File: src/rtl/sqrt_floor_seq_if.sv
// Start/busy/done handshake bundle for the sequential floor square root.
// The producer side drives the request; the root unit drives status and results.
interface sqrt_floor_seq_if #(
  parameter int WIDTH = 8
);
  localparam int N = WIDTH / 2;

  logic             start;
  logic [WIDTH-1:0] x;
  logic             busy;
  logic             done;
  logic [N-1:0]     root;
  logic [N:0]       rem;

  modport master (
    output start,
    output x,
    input  busy,
    input  done,
    input  root,
    input  rem
  );

  modport slave (
    input  start,
    input  x,
    output busy,
    output done,
    output root,
    output rem
  );
endinterface

File: src/rtl/sqrt_floor_seq.sv
// Sequential integer square root: root = floor(sqrt(x)), rem = x - root^2.
// Restoring digit-by-digit method, one root bit resolved per clock.
module sqrt_floor_seq #(
  parameter int WIDTH = 8
) (
  input  logic             clk,
  input  logic             rst_n,
  sqrt_floor_seq_if.slave  bus
);
  localparam int N  = WIDTH / 2;
  localparam int TW = N + 3;
  localparam int CW = $clog2(N + 1);

  typedef enum logic [1:0] {
    IDLE = 2'd0,
    CALC = 2'd1,
    DONE = 2'd2
  } state_t;

  typedef struct packed {
    logic [N-1:0] q;
    logic [N:0]   r;
  } step_t;

  state_t           state_q, state_d;
  logic [WIDTH-1:0] xs_q, xs_d;
  logic [N-1:0]     q_q, q_d;
  logic [N:0]       r_q, r_d;
  logic [CW-1:0]    cnt_q, cnt_d;
  logic [N-1:0]     root_q, root_d;
  logic [N:0]       rem_q, rem_d;
  step_t            step;

  // One restoring iteration. The trial value is kept at full N+3 bits so the
  // compare sees every bit; the new remainder is bounded by 2*q and fits N+1.
  function automatic step_t sqrt_step(input logic [N-1:0] q,
                                      input logic [N:0]   r,
                                      input logic [1:0]   p);
    logic [TW-1:0] t;
    logic [TW-1:0] d;
    logic [TW-1:0] diff;
    step_t         s;
    t    = {r, p};
    d    = {1'b0, q, 2'b01};
    diff = t - d;
    if (t >= d) begin
      s.r = diff[N:0];
      s.q = (q << 1) | N'(1);
    end else begin
      s.r = t[N:0];
      s.q = q << 1;
    end
    return s;
  endfunction

  // The operand is shifted left two bits per iteration, so the current pair
  // is always its top two bits.
  assign step = sqrt_step(q_q, r_q, xs_q[WIDTH-1 -: 2]);

  always_comb begin
    state_d = state_q;
    xs_d    = xs_q;
    q_d     = q_q;
    r_d     = r_q;
    cnt_d   = cnt_q;
    root_d  = root_q;
    rem_d   = rem_q;
    case (state_q)
      IDLE, DONE: begin
        if (bus.start) begin
          xs_d    = bus.x;
          q_d     = '0;
          r_d     = '0;
          cnt_d   = CW'(N);
          state_d = CALC;
        end else begin
          state_d = IDLE;
        end
      end
      CALC: begin
        q_d   = step.q;
        r_d   = step.r;
        xs_d  = xs_q << 2;
        cnt_d = cnt_q - CW'(1);
        if (cnt_q == CW'(1)) begin
          root_d  = step.q;
          rem_d   = step.r;
          state_d = DONE;
        end
      end
      default: state_d = IDLE;
    endcase
  end

  always_ff @(posedge clk or negedge rst_n) begin
    if (!rst_n) begin
      state_q <= IDLE;
      xs_q    <= '0;
      q_q     <= '0;
      r_q     <= '0;
      cnt_q   <= '0;
      root_q  <= '0;
      rem_q   <= '0;
    end else begin
      state_q <= state_d;
      xs_q    <= xs_d;
      q_q     <= q_d;
      r_q     <= r_d;
      cnt_q   <= cnt_d;
      root_q  <= root_d;
      rem_q   <= rem_d;
    end
  end

  assign bus.busy = (state_q == CALC);
  assign bus.done = (state_q == DONE);
  assign bus.root = root_q;
  assign bus.rem  = rem_q;

endmodule

File: src/flat_wrapper.sv
// flat-port wrapper written by rule: the top's interface ports become plain ports
module sqrt_floor_seq_flat 
#(
  parameter int WIDTH = 8
)
  (clk, rst_n, bus_start, bus_x, bus_busy, bus_done, bus_root, bus_rem);
  sqrt_floor_seq_if #(.WIDTH(WIDTH)) bus_i ();
  input  logic clk;
  input  logic rst_n;
  input wire logic [$bits(bus_i.start)-1:0] bus_start;
  input wire logic [$bits(bus_i.x)-1:0] bus_x;
  output wire logic [$bits(bus_i.busy)-1:0] bus_busy;
  output wire logic [$bits(bus_i.done)-1:0] bus_done;
  output wire logic [$bits(bus_i.root)-1:0] bus_root;
  output wire logic [$bits(bus_i.rem)-1:0] bus_rem;
  assign bus_i.start = bus_start;
  assign bus_i.x = bus_x;
  assign bus_busy = bus_i.busy;
  assign bus_done = bus_i.done;
  assign bus_root = bus_i.root;
  assign bus_rem = bus_i.rem;
  sqrt_floor_seq #(.WIDTH(WIDTH)) u_core (.clk(clk), .rst_n(rst_n), .bus(bus_i));
endmodule
File: config.mk
export PLATFORM = ihp-sg13g2
export DESIGN_NAME = sqrt_floor_seq_flat
export DESIGN_NICKNAME = d
export VERILOG_FILES = /design/src/rtl/sqrt_floor_seq_if.sv /design/src/rtl/sqrt_floor_seq.sv /design/src/flat_wrapper.sv
export SDC_FILE = /design/constraint.sdc
export NUM_CORES = 1
export LEC_CHECK = 0
export BUFFER_PORTS_ARGS = -buffer_cell sg13g2_buf_2
export CAP_MARGIN = 40
export CORE_ASPECT_RATIO = 2
export CORE_UTILIZATION = 33
export CTS_CLUSTER_SIZE = 6
export DETAILED_ROUTE_END_ITERATION = 8
export PLACE_DENSITY = 0.49
export SYNTH_ARGS = -nofsm -noshare
export SYNTH_HDL_FRONTEND = slang
export SYNTH_SLANG_ARGS = --single-unit
File: constraint.sdc
create_clock -name clk -period 1.67 [get_ports clk]
set_input_delay 0.2505 -clock clk [delete_from_list [all_inputs] [get_ports clk]]
set_output_delay 0.2505 -clock clk [all_outputs]
set_load 0.03 [all_outputs]
File: ihp-sg13g2_excerpts/config.mk
# Excerpt of ihp-sg13g2/config.mk
# The design's config.mk overrides what is set with ?=.
export DONT_USE_CELLS += \
sg13g2_lgcp_1 \
sg13g2_sighold \
sg13g2_slgcp_1 \
sg13g2_dfrbp_2
export IO_PLACER_V ?= Metal2
export IO_PLACER_H ?= Metal3
export CORE_MARGIN ?= 17.5
export PLACE_DENSITY ?= 0.65
export MIN_ROUTING_LAYER    ?= Metal2
export MAX_ROUTING_LAYER    ?= Metal5
File: ihp-sg13g2_excerpts/tech.lef
# Excerpt of ihp-sg13g2/lef/sg13g2_tech.lef
LAYER Metal2
  TYPE ROUTING ;
  DIRECTION VERTICAL ;
  PITCH 0.48 ;
  WIDTH 0.20 ;
END Metal2
LAYER Metal3
  TYPE ROUTING ;
  DIRECTION HORIZONTAL ;
  PITCH 0.42 ;
  WIDTH 0.20 ;
END Metal3
LAYER Metal4
  TYPE ROUTING ;
  DIRECTION VERTICAL ;
  PITCH 0.48 ;
  WIDTH 0.20 ;
END Metal4
LAYER Metal5
  TYPE ROUTING ;
  DIRECTION HORIZONTAL ;
  PITCH 0.42 ;
  WIDTH 0.20 ;
END Metal5
# Excerpt of ihp-sg13g2/lef/sg13g2_stdcell.lef
SITE CoreSite
  CLASS CORE ;
  SIZE 0.48 BY 3.78 ;
END CoreSite
File: ihp-sg13g2_excerpts/setRC.tcl
# Excerpt of ihp-sg13g2/setRC.tcl
# Resistance in kohm and capacitance in pF, per um of wire. Final timing uses extracted values instead.
set_layer_rc -layer Metal2 -resistance 2.53519E-03 -capacitance 1.69121E-04
set_layer_rc -layer Metal3 -resistance 1.54329E-03 -capacitance 1.82832E-04
set_layer_rc -layer Metal4 -resistance 6.31424E-04 -capacitance 1.66454E-04
set_layer_rc -layer Metal5 -resistance 6.84051E-04 -capacitance 8.57431E-05
set_wire_rc -signal -resistance 2.07259E-03 -capacitance 1.73072E-04
set_wire_rc -clock -resistance 2.48603E-03 -capacitance 1.44812E-04
File: ihp-sg13g2_excerpts/cells.lib
/* Parts of the Liberty data used for synthesis and timing (excerpt, values as in the source). It
   holds, for a selection of cell families, the type with the most total area after synthesis of the
   first run. It also covers part of the worst setup path after synthesis of the first run. Delay
   tables are given for some arcs of that path. Where several tables fit an arc's edges, the slowest
   sets its delay; tables that set no delay on this path are left out. Further tables are examples,
   with their first few index points only. Everything else is left out. */
/* ihp-sg13g2/lib/sg13g2_stdcell_typ_1p20V_25C.lib */
library (sg13g2_stdcell_typ_1p20V_25C) {
  delay_model : table_lookup;
  capacitive_load_unit (1,pf);
  leakage_power_unit : "1pW";
  time_unit : "1ns";
  voltage_unit : "1V";
  nom_temperature : 25;
  nom_voltage : 1.2;
  operating_conditions (sg13g2_stdcell_typ_1p20V_25C) {
    process : 1;
    temperature : 25;
    voltage : 1.2;
  }
  power_lut_template (POWER_7x7ds1) {
    variable_1 : input_transition_time;
    variable_2 : total_output_net_capacitance;
  }
  lu_table_template (TIMING_DELAY_7x7ds1) {
    variable_1 : input_net_transition;
    variable_2 : total_output_net_capacitance;
  }
  power_lut_template (passive_POWER_7x1ds1) {
    variable_1 : input_transition_time;
  }
  cell (sg13g2_a21o_1) {
    area : 12.7008;
    cell_leakage_power : 158.296;
    pin (X) {
      direction : "output";
      function : "((A1*A2)+B1)";
    }
    pin (A1) {
      direction : "input";
      capacitance : 0.00271758;
      rise_capacitance : 0.00270998;
      fall_capacitance : 0.00272519;
    }
    pin (A2) {
      direction : "input";
      capacitance : 0.00280734;
      rise_capacitance : 0.00285139;
      fall_capacitance : 0.00276328;
    }
    pin (B1) {
      direction : "input";
      capacitance : 0.00263163;
      rise_capacitance : 0.00269596;
      fall_capacitance : 0.00256731;
    }
  }
  cell (sg13g2_a221oi_1) {
    area : 14.5152;
    pin (Y) {
      direction : "output";
      function : "!((A1*A2)+(B1*B2)+C1)";
      timing () {
        related_pin : "B1";
        timing_sense : negative_unate;
        timing_type : combinational;
        when : "(A1 * !A2 * B2 * !C1)";
        cell_rise (TIMING_DELAY_7x7ds1) {
          index_1 ("0.0186, 0.0966, 0.174, 0.3294, 0.6408, 1.263, 2.5074");
          index_2 ("0.001, 0.0234, 0.039, 0.0648, 0.108, 0.18, 0.3");
          values ( \
            "0.0954356, 0.296232, 0.433787, 0.660945, 1.04095, 1.67418, 2.72955", \
            "0.122105, 0.32595, 0.464102, 0.691878, 1.0722, 1.70558, 2.76193", \
            "0.141586, 0.351917, 0.490416, 0.718543, 1.0994, 1.73289, 2.78956", \
            "0.169938, 0.40228, 0.54362, 0.772564, 1.15366, 1.78748, 2.84372", \
            "0.207464, 0.48954, 0.64349, 0.881386, 1.26593, 1.90095, 2.95675", \
            "0.254606, 0.618826, 0.801697, 1.06937, 1.4767, 2.12261, 3.17955", \
            "0.323366, 0.80188, 1.03714, 1.36095, 1.83484, 2.5348, 3.6255" \
          );
        }
      }
    }
    pin (A1) {
      direction : "input";
      capacitance : 0.00296655;
      rise_capacitance : 0.00294125;
      fall_capacitance : 0.00299185;
    }
    pin (A2) {
      direction : "input";
      capacitance : 0.00300247;
      rise_capacitance : 0.00305076;
      fall_capacitance : 0.00295419;
    }
    pin (B1) {
      direction : "input";
      capacitance : 0.00292453;
      rise_capacitance : 0.00291621;
      fall_capacitance : 0.00293285;
    }
    pin (B2) {
      direction : "input";
      capacitance : 0.00302059;
      rise_capacitance : 0.00308525;
      fall_capacitance : 0.00295594;
    }
    pin (C1) {
      direction : "input";
      capacitance : 0.0028559;
      rise_capacitance : 0.00293337;
      fall_capacitance : 0.00277843;
    }
  }
  cell (sg13g2_dfrbpq_1) {
    area : 48.9888;
    cell_leakage_power : 510.516;
    pin (Q) {
      direction : "output";
      function : "IQ";
    }
    pin (CLK) {
      direction : "input";
      capacitance : 0.00276968;
      rise_capacitance : 0.00296935;
      fall_capacitance : 0.00253673;
      internal_power () {
        rise_power (passive_POWER_7x1ds1) {
          index_1 ("0.0186, 0.0966");
          values ( \
            "0.0110468, 0.0106605" \
          );
        }
      }
    }
    pin (D) {
      direction : "input";
      capacitance : 0.00141962;
      rise_capacitance : 0.00140953;
      fall_capacitance : 0.00142972;
    }
    pin (RESET_B) {
      direction : "input";
      capacitance : 0.00508666;
      rise_capacitance : 0.00509659;
      fall_capacitance : 0.00507838;
    }
    ff (IQ,IQN) {
      clear : "RESET_B'";
      clocked_on : "CLK";
      next_state : "D";
    }
  }
  cell (sg13g2_nand2_1) {
    area : 7.2576;
    cell_leakage_power : 81.2456;
    pin (Y) {
      direction : "output";
      function : "!(A*B)";
      internal_power () {
        related_pin : "B";
        rise_power (POWER_7x7ds1) {
          index_1 ("0.0186, 0.0966");
          index_2 ("0.001, 0.0234");
          values ( \
            "0.00191815, 0.00206323", \
            "0.00176814, 0.00192937" \
          );
        }
      }
    }
    pin (A) {
      direction : "input";
      capacitance : 0.00288593;
      rise_capacitance : 0.00292764;
      fall_capacitance : 0.00284422;
    }
    pin (B) {
      direction : "input";
      capacitance : 0.00297812;
      rise_capacitance : 0.00309603;
      fall_capacitance : 0.0028602;
    }
  }
  cell (sg13g2_o21ai_1) {
    area : 9.072;
    cell_leakage_power : 126.64;
    pin (Y) {
      direction : "output";
      function : "!((A1+A2)*B1)";
      timing () {
        related_pin : "A2";
        timing_sense : negative_unate;
        timing_type : combinational;
        cell_fall (TIMING_DELAY_7x7ds1) {
          index_1 ("0.0186, 0.0966, 0.174, 0.3294, 0.6408, 1.263, 2.5074");
          index_2 ("0.001, 0.0234, 0.039, 0.0648, 0.108, 0.18, 0.3");
          values ( \
            "0.0393224, 0.133673, 0.19786, 0.304057, 0.481726, 0.777599, 1.27088", \
            "0.0625656, 0.168741, 0.233757, 0.340186, 0.518086, 0.81456, 1.30742", \
            "0.0752713, 0.197652, 0.26575, 0.373535, 0.551716, 0.848064, 1.34173", \
            "0.0903018, 0.244209, 0.320506, 0.435625, 0.617644, 0.914489, 1.40805", \
            "0.105905, 0.314431, 0.408094, 0.540585, 0.739224, 1.04678, 1.54334", \
            "0.119384, 0.412472, 0.536391, 0.703169, 0.938571, 1.28172, 1.80436", \
            "0.127418, 0.532428, 0.707497, 0.935265, 1.23622, 1.65535, 2.25106" \
          );
        }
      }
    }
    pin (A1) {
      direction : "input";
      capacitance : 0.00337155;
      rise_capacitance : 0.00346418;
      fall_capacitance : 0.00327892;
    }
    pin (A2) {
      direction : "input";
      capacitance : 0.0033406;
      rise_capacitance : 0.00352754;
      fall_capacitance : 0.00315366;
    }
    pin (B1) {
      direction : "input";
      capacitance : 0.00320963;
      rise_capacitance : 0.00329962;
      fall_capacitance : 0.00311964;
    }
  }
}
Cells and area after synthesis of the first run, for the excerpt's cell types
{ "synth_cell_usage": {"columns": ["lib_cell", "count", "total_area_um2"], "rows": [
  ["dfrbpq_1", 31, 1518.7],
  ["nand2_1", 27, 196.0],
  ["o21ai_1", 17, 154.2],
  ["a21o_1", 8, 101.6],
  ["a221oi_1", 2, 29.0],
  ["other types (24)", 95, 943.2],
  ["total", 180, 2942.7]
]} }

Slew, load and delay along the worst setup path after synthesis of the first run
Ideal clock, no wire load.
{ "synth_launch": {"kind": "reg-to-reg", "launch_clock_arrival_ns": 0.0000} }
{ "synth_path_arcs": {"columns": ["lib_cell", "arc", "edges", "input_transition_ns", "fanout", "load_cap_pF", "cell_delay_ns", "t_out_ns"], "rows": [
  ["dfrbpq_1", "CLK->Q", "rise->rise", 0.0000, 1, 0.0087, 0.1698, 0.1698],
  ["buf_8", "A->X", "rise->rise", 0.0467, 9, 0.0269, 0.0797, 0.2495],
  ["o21ai_1", "A1->Y", "rise->fall", 0.0281, 3, 0.0087, 0.0826, 0.3321],
  ["a221oi_1", "B1->Y", "fall->rise", 0.0752, 3, 0.0096, 0.1923, 0.5244],
  ["o21ai_1", "A2->Y", "rise->fall", 0.1888, 1, 0.0030, 0.0878, 0.6122],
  ["a221oi_1", "A1->Y", "fall->rise", 0.0498, 1, 0.0039, 0.1438, 0.7561],
  ["buf_4", "A->X", "rise->rise", 0.1179, 7, 0.0361, 0.1500, 0.9061],
  ["nor3_1", "C->Y", "rise->fall", 0.0557, 1, 0.0025, 0.0390, 0.9451],
  ["or4_1", "B->X", "fall->fall", 0.0381, 1, 0.0014, 0.1896, 1.1347]
]} }
{ "synth_path_end": {"t_arrival_ns": 1.1347, "t_required_ns": 1.5461, "setup_slack_ns": 0.4114} }

==> results of run 1 <==
-- cell families after synthesis --
group / after synthesis / synth area share, %
AO/OA/AOI/OAI: 44 / 15.4
buffers and inverters: 22 / 6.84
XOR/XNOR: 3 / 1.48
multiplexers: 4 / 2.47
AND/OR/NAND/NOR: 76 / 22.2
flip-flops: 31 / 51.6
-- metal layers --
metal | track usage, % | vias up | routed length (um)
Metal3 | 6.44 | 31 | 2040
Metal5 | 0 | - | 0
Metal1 | - | 738 | -
Metal4 | 0 | 0 | 129
Metal2 | 15.7 | 623 | 3480
-- final cells by class --
| class | instances | area share, % |
|---|---|---|
| Clock inverter | 1 | 0.164 |
| Timing Repair Buffer | 44 | 10.9 |
| Inverter | 13 | 2.19 |
| Clock buffer | 9 | 3.95 |
| Multi-Input combinational cell | 127 | 36.9 |
| Sequential cell | 31 | 45.9 |
-- critical path: cells and delay by family (launching register included) --
| kind | cells | cell delay (ns) |
|---|---|---|
| AO/OA/AOI/OAI | 4 | 0.61 |
| multiplexers | 1 | 0.19 |
| buffers and inverters | 2 | 0.29 |
| flip-flops | 1 | 0.26 |
| AND/OR/NAND/NOR | 1 | 0.03 |
-- stage by stage --
stage / hold WS (ns) / cell area, sq um / utilization, %
after floorplan: 0.263 / 2940 / -
after global placement: 0.273 / 3150 / 37.0
after detailed placement: 0.281 / 3150 / 37.0
after CTS: 0.210 / 3290 / 38.6
after global routing: 0.217 / 3310 / 38.9
final: 0.221 / 3310 / 38.9
-- how the worst min path moves through the flow --
stage	startpoint	endpoint
after floorplan	u_core.xs_q[0]	u_core.xs_q[2]
final	bus_x[1]	u_core.xs_q[1]
after detailed placement	u_core.bus.root[3]	u_core.bus.root[3]
after global placement	u_core.bus.rem[4]	u_core.bus.rem[4]
after global routing	bus_x[1]	u_core.xs_q[1]
after CTS	bus_x[1]	u_core.xs_q[1]
-- power by group --
part,switching [W],internal (W),total [W]
sequential,0.000153,0.00147,0.00162
combinational,0.000762,0.000494,0.00126
clock,0.000167,0.000198,0.000366
-- state kept, by name, summed over array words and instances (netlist names) --
register and flops:
u_core.bus.rem 5, u_core.bus.root 4, u_core.cnt_q 3, u_core.q_q 4, u_core.r_q 5, u_core.state_q 2, u_core.xs_q 8
-- synth_stat cells (5+ instances only) --
cell type	instances	area (sq um)
a21o_1	8	102
a21oi_1	9	81.6
a22oi_1	8	86.8
and2_1	6	54.4
buf_1	5	36.3
dfrbpq_1	31	1520
inv_1	12	65.3
nand2_1	27	196
nand3_1	8	72.6
nand4_1	6	65.3
nor2_1	11	79.8
nor3_1	6	54.4
o21ai_1	17	154
-- repair_timing --
item | 4_1_cts | 5_1_grt
setup buffers | 0 | 3
endpoints found under the setup margin | 0 | 8
hold buffers | 0 | 0
==> metrics.csv, run 1 <==
stage,metric,value,unit
status,status,completed,
yosys,register area share after synthesis,51.6,%
routing,initial detailed-routing violation count,49,
floorplan,Chip Width,102,um
sta,RSZ-0062 raised after global routing,no,
final_layout,# diodes,0,
floorplan,Die Span Y,169,um
final_layout,"commonest non-fill, non-tap cell in the layout",dfrbpq_1,
placement,GP Congestion,0.483,
flow_run,Max Cap Violations,0,
power_and_ir_drop,Pwr per Cell Area,979,nW/um^2
floorplan,Well Taps,0,
final_layout,register area,1520,sq um
critical_path,kind of critical path,flip-flop to flip-flop,
clocking,Resize count post-CTS,0,
routing,DR vias/cell,6.19,
clocking,cts bufs inserted,9,
clocking,Max clock buf depth,2,
final_layout,Area Overhead vs Synth,12.5,%
sta,final setup fails,0,
critical_path,CP endpoint kind,flip-flop,
sta,Tmin final,1.49,ns
sta,final setup margin,0.182,ns
clocking,clock-pin slew on the worst setup and hold paths,0.04,ns
sta,Worst Tran Pin Value,0.315,ns
routing,drt total wl,5650,um
sta,Hold Fails Final Rpt,0,
placement,Buffers on Ports,21,
grt,maximum number of pins on one net before global-route repair,9,
clocking,CTS root buffer,buf_4,
min_path,Hold Path Depth,3,
clocking,clock latency on the worst-skew pair,0.22,ns
final_layout,nets,237,
critical_path,capturing point of the worst reg2reg path,u_core.bus.rem[2],
routing,DRC viols,0,
critical_path,worst reg2reg setup slack,0.18,ns
grt,first-pass GRT wire length,9370,um
sta,f_max,0.672,GHz
final_layout,share of post-route cells with drive strength above 1,15.6,%
final_layout,"Cell Count, Final, Fillers Out",225,
clocking,Sink Count,31,
critical_path,worst reg2reg path depth,8,
yosys,Mapped Area,2940,sq um
grt,vias in the first global route,1476,
yosys,post-synthesis cell type count,29,
sta,Max-Slew Margin vs Limit,87.5,%
power_and_ir_drop,VDD IR max,12.7,mV
sta,max-slew violation count,0,
yosys,Synth Warn #,1,
floorplan,io pins,22,
floorplan,Die ar.,17200,sq um
final_layout,fillcell total,563,
placement,dpl cells,212,
final_layout,Multi-input gate area,1220,sq um
power_and_ir_drop,static leakage,335,nW
placement,Detail Placement HPWL,4550,um
floorplan,initial core utilization,34.6,%
routing,WL per Instance,25.1,um
critical_path,Critical Path Max Stage Delay,0.26,ns
yosys,cells after synthesis,180,
yosys,ys flop type,dfrbpq_1,
yosys,"FF+latch count, synth",31,
routing,DR vias,1392,
routing,DR pass1 iterations,4,
floorplan,row count,34,
floorplan,core area,8510,sq um
critical_path,CP max FO,8,
yosys,syn_nets,191,
grt,total gr overflow,0,
grt,GRT Util Overall,5.19,%
min_path,worst min path class,primary input to flip-flop,
clocking,CTS tree,done,
grt,antenna violations before repair,0,
yosys,syn_area_per_cell,16.3,sq um
sta,Post-Route Skew,0.00330,ns
critical_path,WP data required,1.78,ns
clocking,htree depth,3,
sta,period utilization,89.1,%
critical_path,worst r2r src,u_core.r_q[0],
critical_path,crit path from,u_core.r_q[0],
sta,max-fanout violation count,0,
placement,dpl ws,0.109,ns
sta,setup TNS,0,ns
critical_path,Worst setup SP type,flip-flop,
routing,antenna-violating nets left,0,
critical_path,worst-path cell chain,"o21ai_1, a221oi_1, o21ai_1, a221oi_1, buf_2, buf_1, mux2_1, nand2_1",
final_layout,most frequent cells in the layout,"dfrbpq_1, nand2_1, buf_2",
critical_path,crit path to,u_core.bus.rem[2],
critical_path,WP data arrival,1.59,ns
critical_path,"Slowest-stage cell, CP",dfrbpq_1,
power_and_ir_drop,power consumption,0.00324,W
Power figures use the tool's default switching activity.
==> run 2, diff against run 1 <==
--- a/config.mk
+++ b/config.mk
@@ -11,6 +11,7 @@
 export CORE_UTILIZATION = 33
 export CTS_CLUSTER_SIZE = 6
 export DETAILED_ROUTE_END_ITERATION = 8
+export MAX_ROUTING_LAYER = Metal4
 export PLACE_DENSITY = 0.49
 export SYNTH_ARGS = -nofsm -noshare
 export SYNTH_HDL_FRONTEND = slang
==> run 2 against run 1 <==
  * Clock power about the same
  * Clock skew up 0.00087 ns
  * Total power barely moved
  * Die area stayed put
  * Worst hold slack got worse by 0.00066 ns
  * Worst setup slack improved by 0.0019 ns
  * Critical path depth stayed put
  * Non-clock buffer count unchanged
  * First-iteration DRC count up 10%
  * Global-route usage rose by 2.1 points
  * Final cell count unchanged
  * Largest cell class unchanged
==> metrics.csv, run 2 (same netlist as run 1, synthesis figures left out) <==
stage,metric,value,unit
status,status,completed,
clocking,Resize count post-CTS,0,
min_path,worst min path class,primary input to flip-flop,
final_layout,largest reg by FF count,u_core.xs_q,
routing,DR pass1 iterations,4,
grt,total gr overflow,0,
floorplan,Chip Width,102,um
final_layout,nets,237,
clocking,Max clock buf depth,2,
sta,f_max,0.673,GHz
clocking,cts bufs inserted,9,
clocking,CTS tree,done,
critical_path,WP data required,1.78,ns
floorplan,row count,34,
critical_path,CP endpoint kind,flip-flop,
grt,maximum number of pins on one net before global-route repair,9,
critical_path,capturing point of the worst reg2reg path,u_core.bus.rem[2],
min_path,Hold Path Origin,bus_x[1],
clocking,htree depth,3,
power_and_ir_drop,Clk pwr share,11.3,%
sta,setup TNS,0,ns
sta,RSZ-0062 raised after global routing,no,
sta,Max-Slew Margin vs Limit,87.4,%
final_layout,# diodes,0,
floorplan,io pins,22,
clocking,clock latency on the worst-skew pair,0.22,ns
grt,first-pass GRT wire length,9370,um
final_layout,"Cell Count, Final, Fillers Out",225,
final_layout,fillcell total,561,
grt,antenna violations before repair,0,
critical_path,worst r2r src,u_core.r_q[0],
critical_path,Critical Path Max Stage Delay,0.26,ns
power_and_ir_drop,Pint,0.00216,W
critical_path,"Slowest-stage cell, CP",dfrbpq_1,
routing,antenna-violating nets left,0,
routing,WL per Instance,25.1,um
critical_path,crit path buf inv count,2,
critical_path,CP max FO,8,
floorplan,initial core utilization,34.6,%
final_layout,"commonest non-fill, non-tap cell in the layout",dfrbpq_1,
min_path,Hold Path Depth,3,
power_and_ir_drop,Pwr per Cell Area,979,nW/um^2
placement,GP Congestion,0.600,
sta,max-slew violation count,0,
power_and_ir_drop,P_sw,0.00108,W
grt,vias in the first global route,1478,
power_and_ir_drop,Comb power frac,38.7,%
sta,hold slack,0.220,ns
critical_path,worst reg2reg path depth,8,
routing,DR vias,1393,
flow_run,Max Cap Violations,0,
power_and_ir_drop,VDD IR max,12.7,mV
sta,Tmin final,1.49,ns
critical_path,worst-path cell chain,"o21ai_1, a221oi_1, o21ai_1, a221oi_1, buf_2, buf_1, mux2_1, nand2_1",
final_layout,most frequent cells in the layout,"dfrbpq_1, nand2_1, buf_2",
critical_path,kind of critical path,flip-flop to flip-flop,
routing,DRC viols,0,
critical_path,crit-path leading delay family,compound AO/OA/AOI/OAI gates,
routing,drt total wl,5650,um
final_layout,Area Overhead vs Synth,12.5,%
routing,DR vias/cell,6.19,
min_path,WHS Endpoint,u_core.xs_q[1],
floorplan,Die ar.,17200,sq um
critical_path,WP data arrival,1.59,ns
clocking,CTS root buffer,buf_4,
power_and_ir_drop,Reg power frac,50.0,%
floorplan,Die Span Y,169,um
floorplan,Well Taps,0,
sta,period utilization,89.0,%
power_and_ir_drop,switch share,33.4,%
final_layout,Multi-input gate area,1220,sq um
power_and_ir_drop,static leakage,335,nW
placement,Detail Placement HPWL,4550,um
sta,Worst Tran Pin Value,0.317,ns
sta,Post-Route Skew,0.00417,ns
placement,dpl cells,212,
grt,GRT Util Overall,7.25,%
sta,Hold Fails Final Rpt,0,
clocking,clock-pin slew on the worst setup and hold paths,0.04,ns
clocking,Setup Buffers After CTS,0,
critical_path,worst reg2reg setup slack,0.18,ns
placement,Buffers on Ports,21,
final_layout,register area,1520,sq um
critical_path,Worst setup SP type,flip-flop,
final_layout,share of post-route cells with drive strength above 1,15.6,%
sta,final setup fails,0,
clocking,hold_buf cts,0,
clocking,Sink Count,31,
routing,initial detailed-routing violation count,54,
final_layout,number of flip-flops under the largest register name,8,
sta,max-fanout violation count,0,
floorplan,core area,8510,sq um
## run 2: cell counts in the layout (fill, tap and decap cells not counted)
Identical to the previous run, type by type.
## run 2: metal layers
layer | track usage (%) | vias up | wire length [um]
Metal5 | - | - | 0
Metal4 | 0 | 0 | 203
Metal3 | 6.46 | 31 | 2040
Metal2 | 15.6 | 621 | 3400
Metal1 | - | 741 | -
## run 2: worst reg2reg max path: cells and delay by family (launching register included)
family          cells  stage delay, ns
simple gates        1            0.03
flops               1            0.26
compound gates      4            0.60
buf+inv             2            0.29
mux                 1            0.19
## run 2: how the worst max path moves through the flow
stage | from | end | slack, ns | depth (start not counted)
global placement | u_core.r_q[0] | u_core.r_q[3] | 0.17 | 7
global route | u_core.r_q[0] | u_core.r_q[3] | 0.09 | 8
floorplan | u_core.xs_q[6] | u_core.bus.rem[1] | 0.41 | 8
detailed placement | u_core.r_q[0] | u_core.bus.rem[2] | 0.11 | 7
finish | u_core.r_q[0] | u_core.bus.rem[2] | 0.18 | 8
CTS | u_core.r_q[0] | u_core.r_q[3] | 0.10 | 7
## run 2: power by group through the flow
stage                     Clock [W]  Sequential (W)  Combinational (W)
after floorplan                   0         0.00169           0.000903
after global placement            0         0.00162            0.00120
after detailed placement          0         0.00163            0.00123
after CTS                  0.000381         0.00162            0.00123
after global routing       0.000410         0.00165            0.00141
final                      0.000367         0.00162            0.00125
## run 2: layout make-up
class	instances	share of cell area, %
inverter	13	2.19
clock inverter	1	0.164
sequential	31	45.9
clock buffer	9	3.95
timing repair buffer	44	10.9
multi-input combinational	127	36.9
## run 2: through the flow
| stage | utilization, % | setup slack [ns] | instance area (sq um) | power (W) |
|---|---|---|---|---|
| 6_report | 38.9 | 0.184 | 3310 | 0.00324 |
| 5_1_grt | 38.9 | 0.0946 | 3310 | 0.00347 |
| 4_1_cts | 38.6 | 0.103 | 3290 | 0.00324 |
| 3_5_place_dp | 37.0 | 0.109 | 3150 | 0.00286 |
| 3_3_place_gp | 37.0 | 0.168 | 3150 | 0.00283 |
| 2_1_floorplan | - | 0.411 | 2940 | 0.00259 |
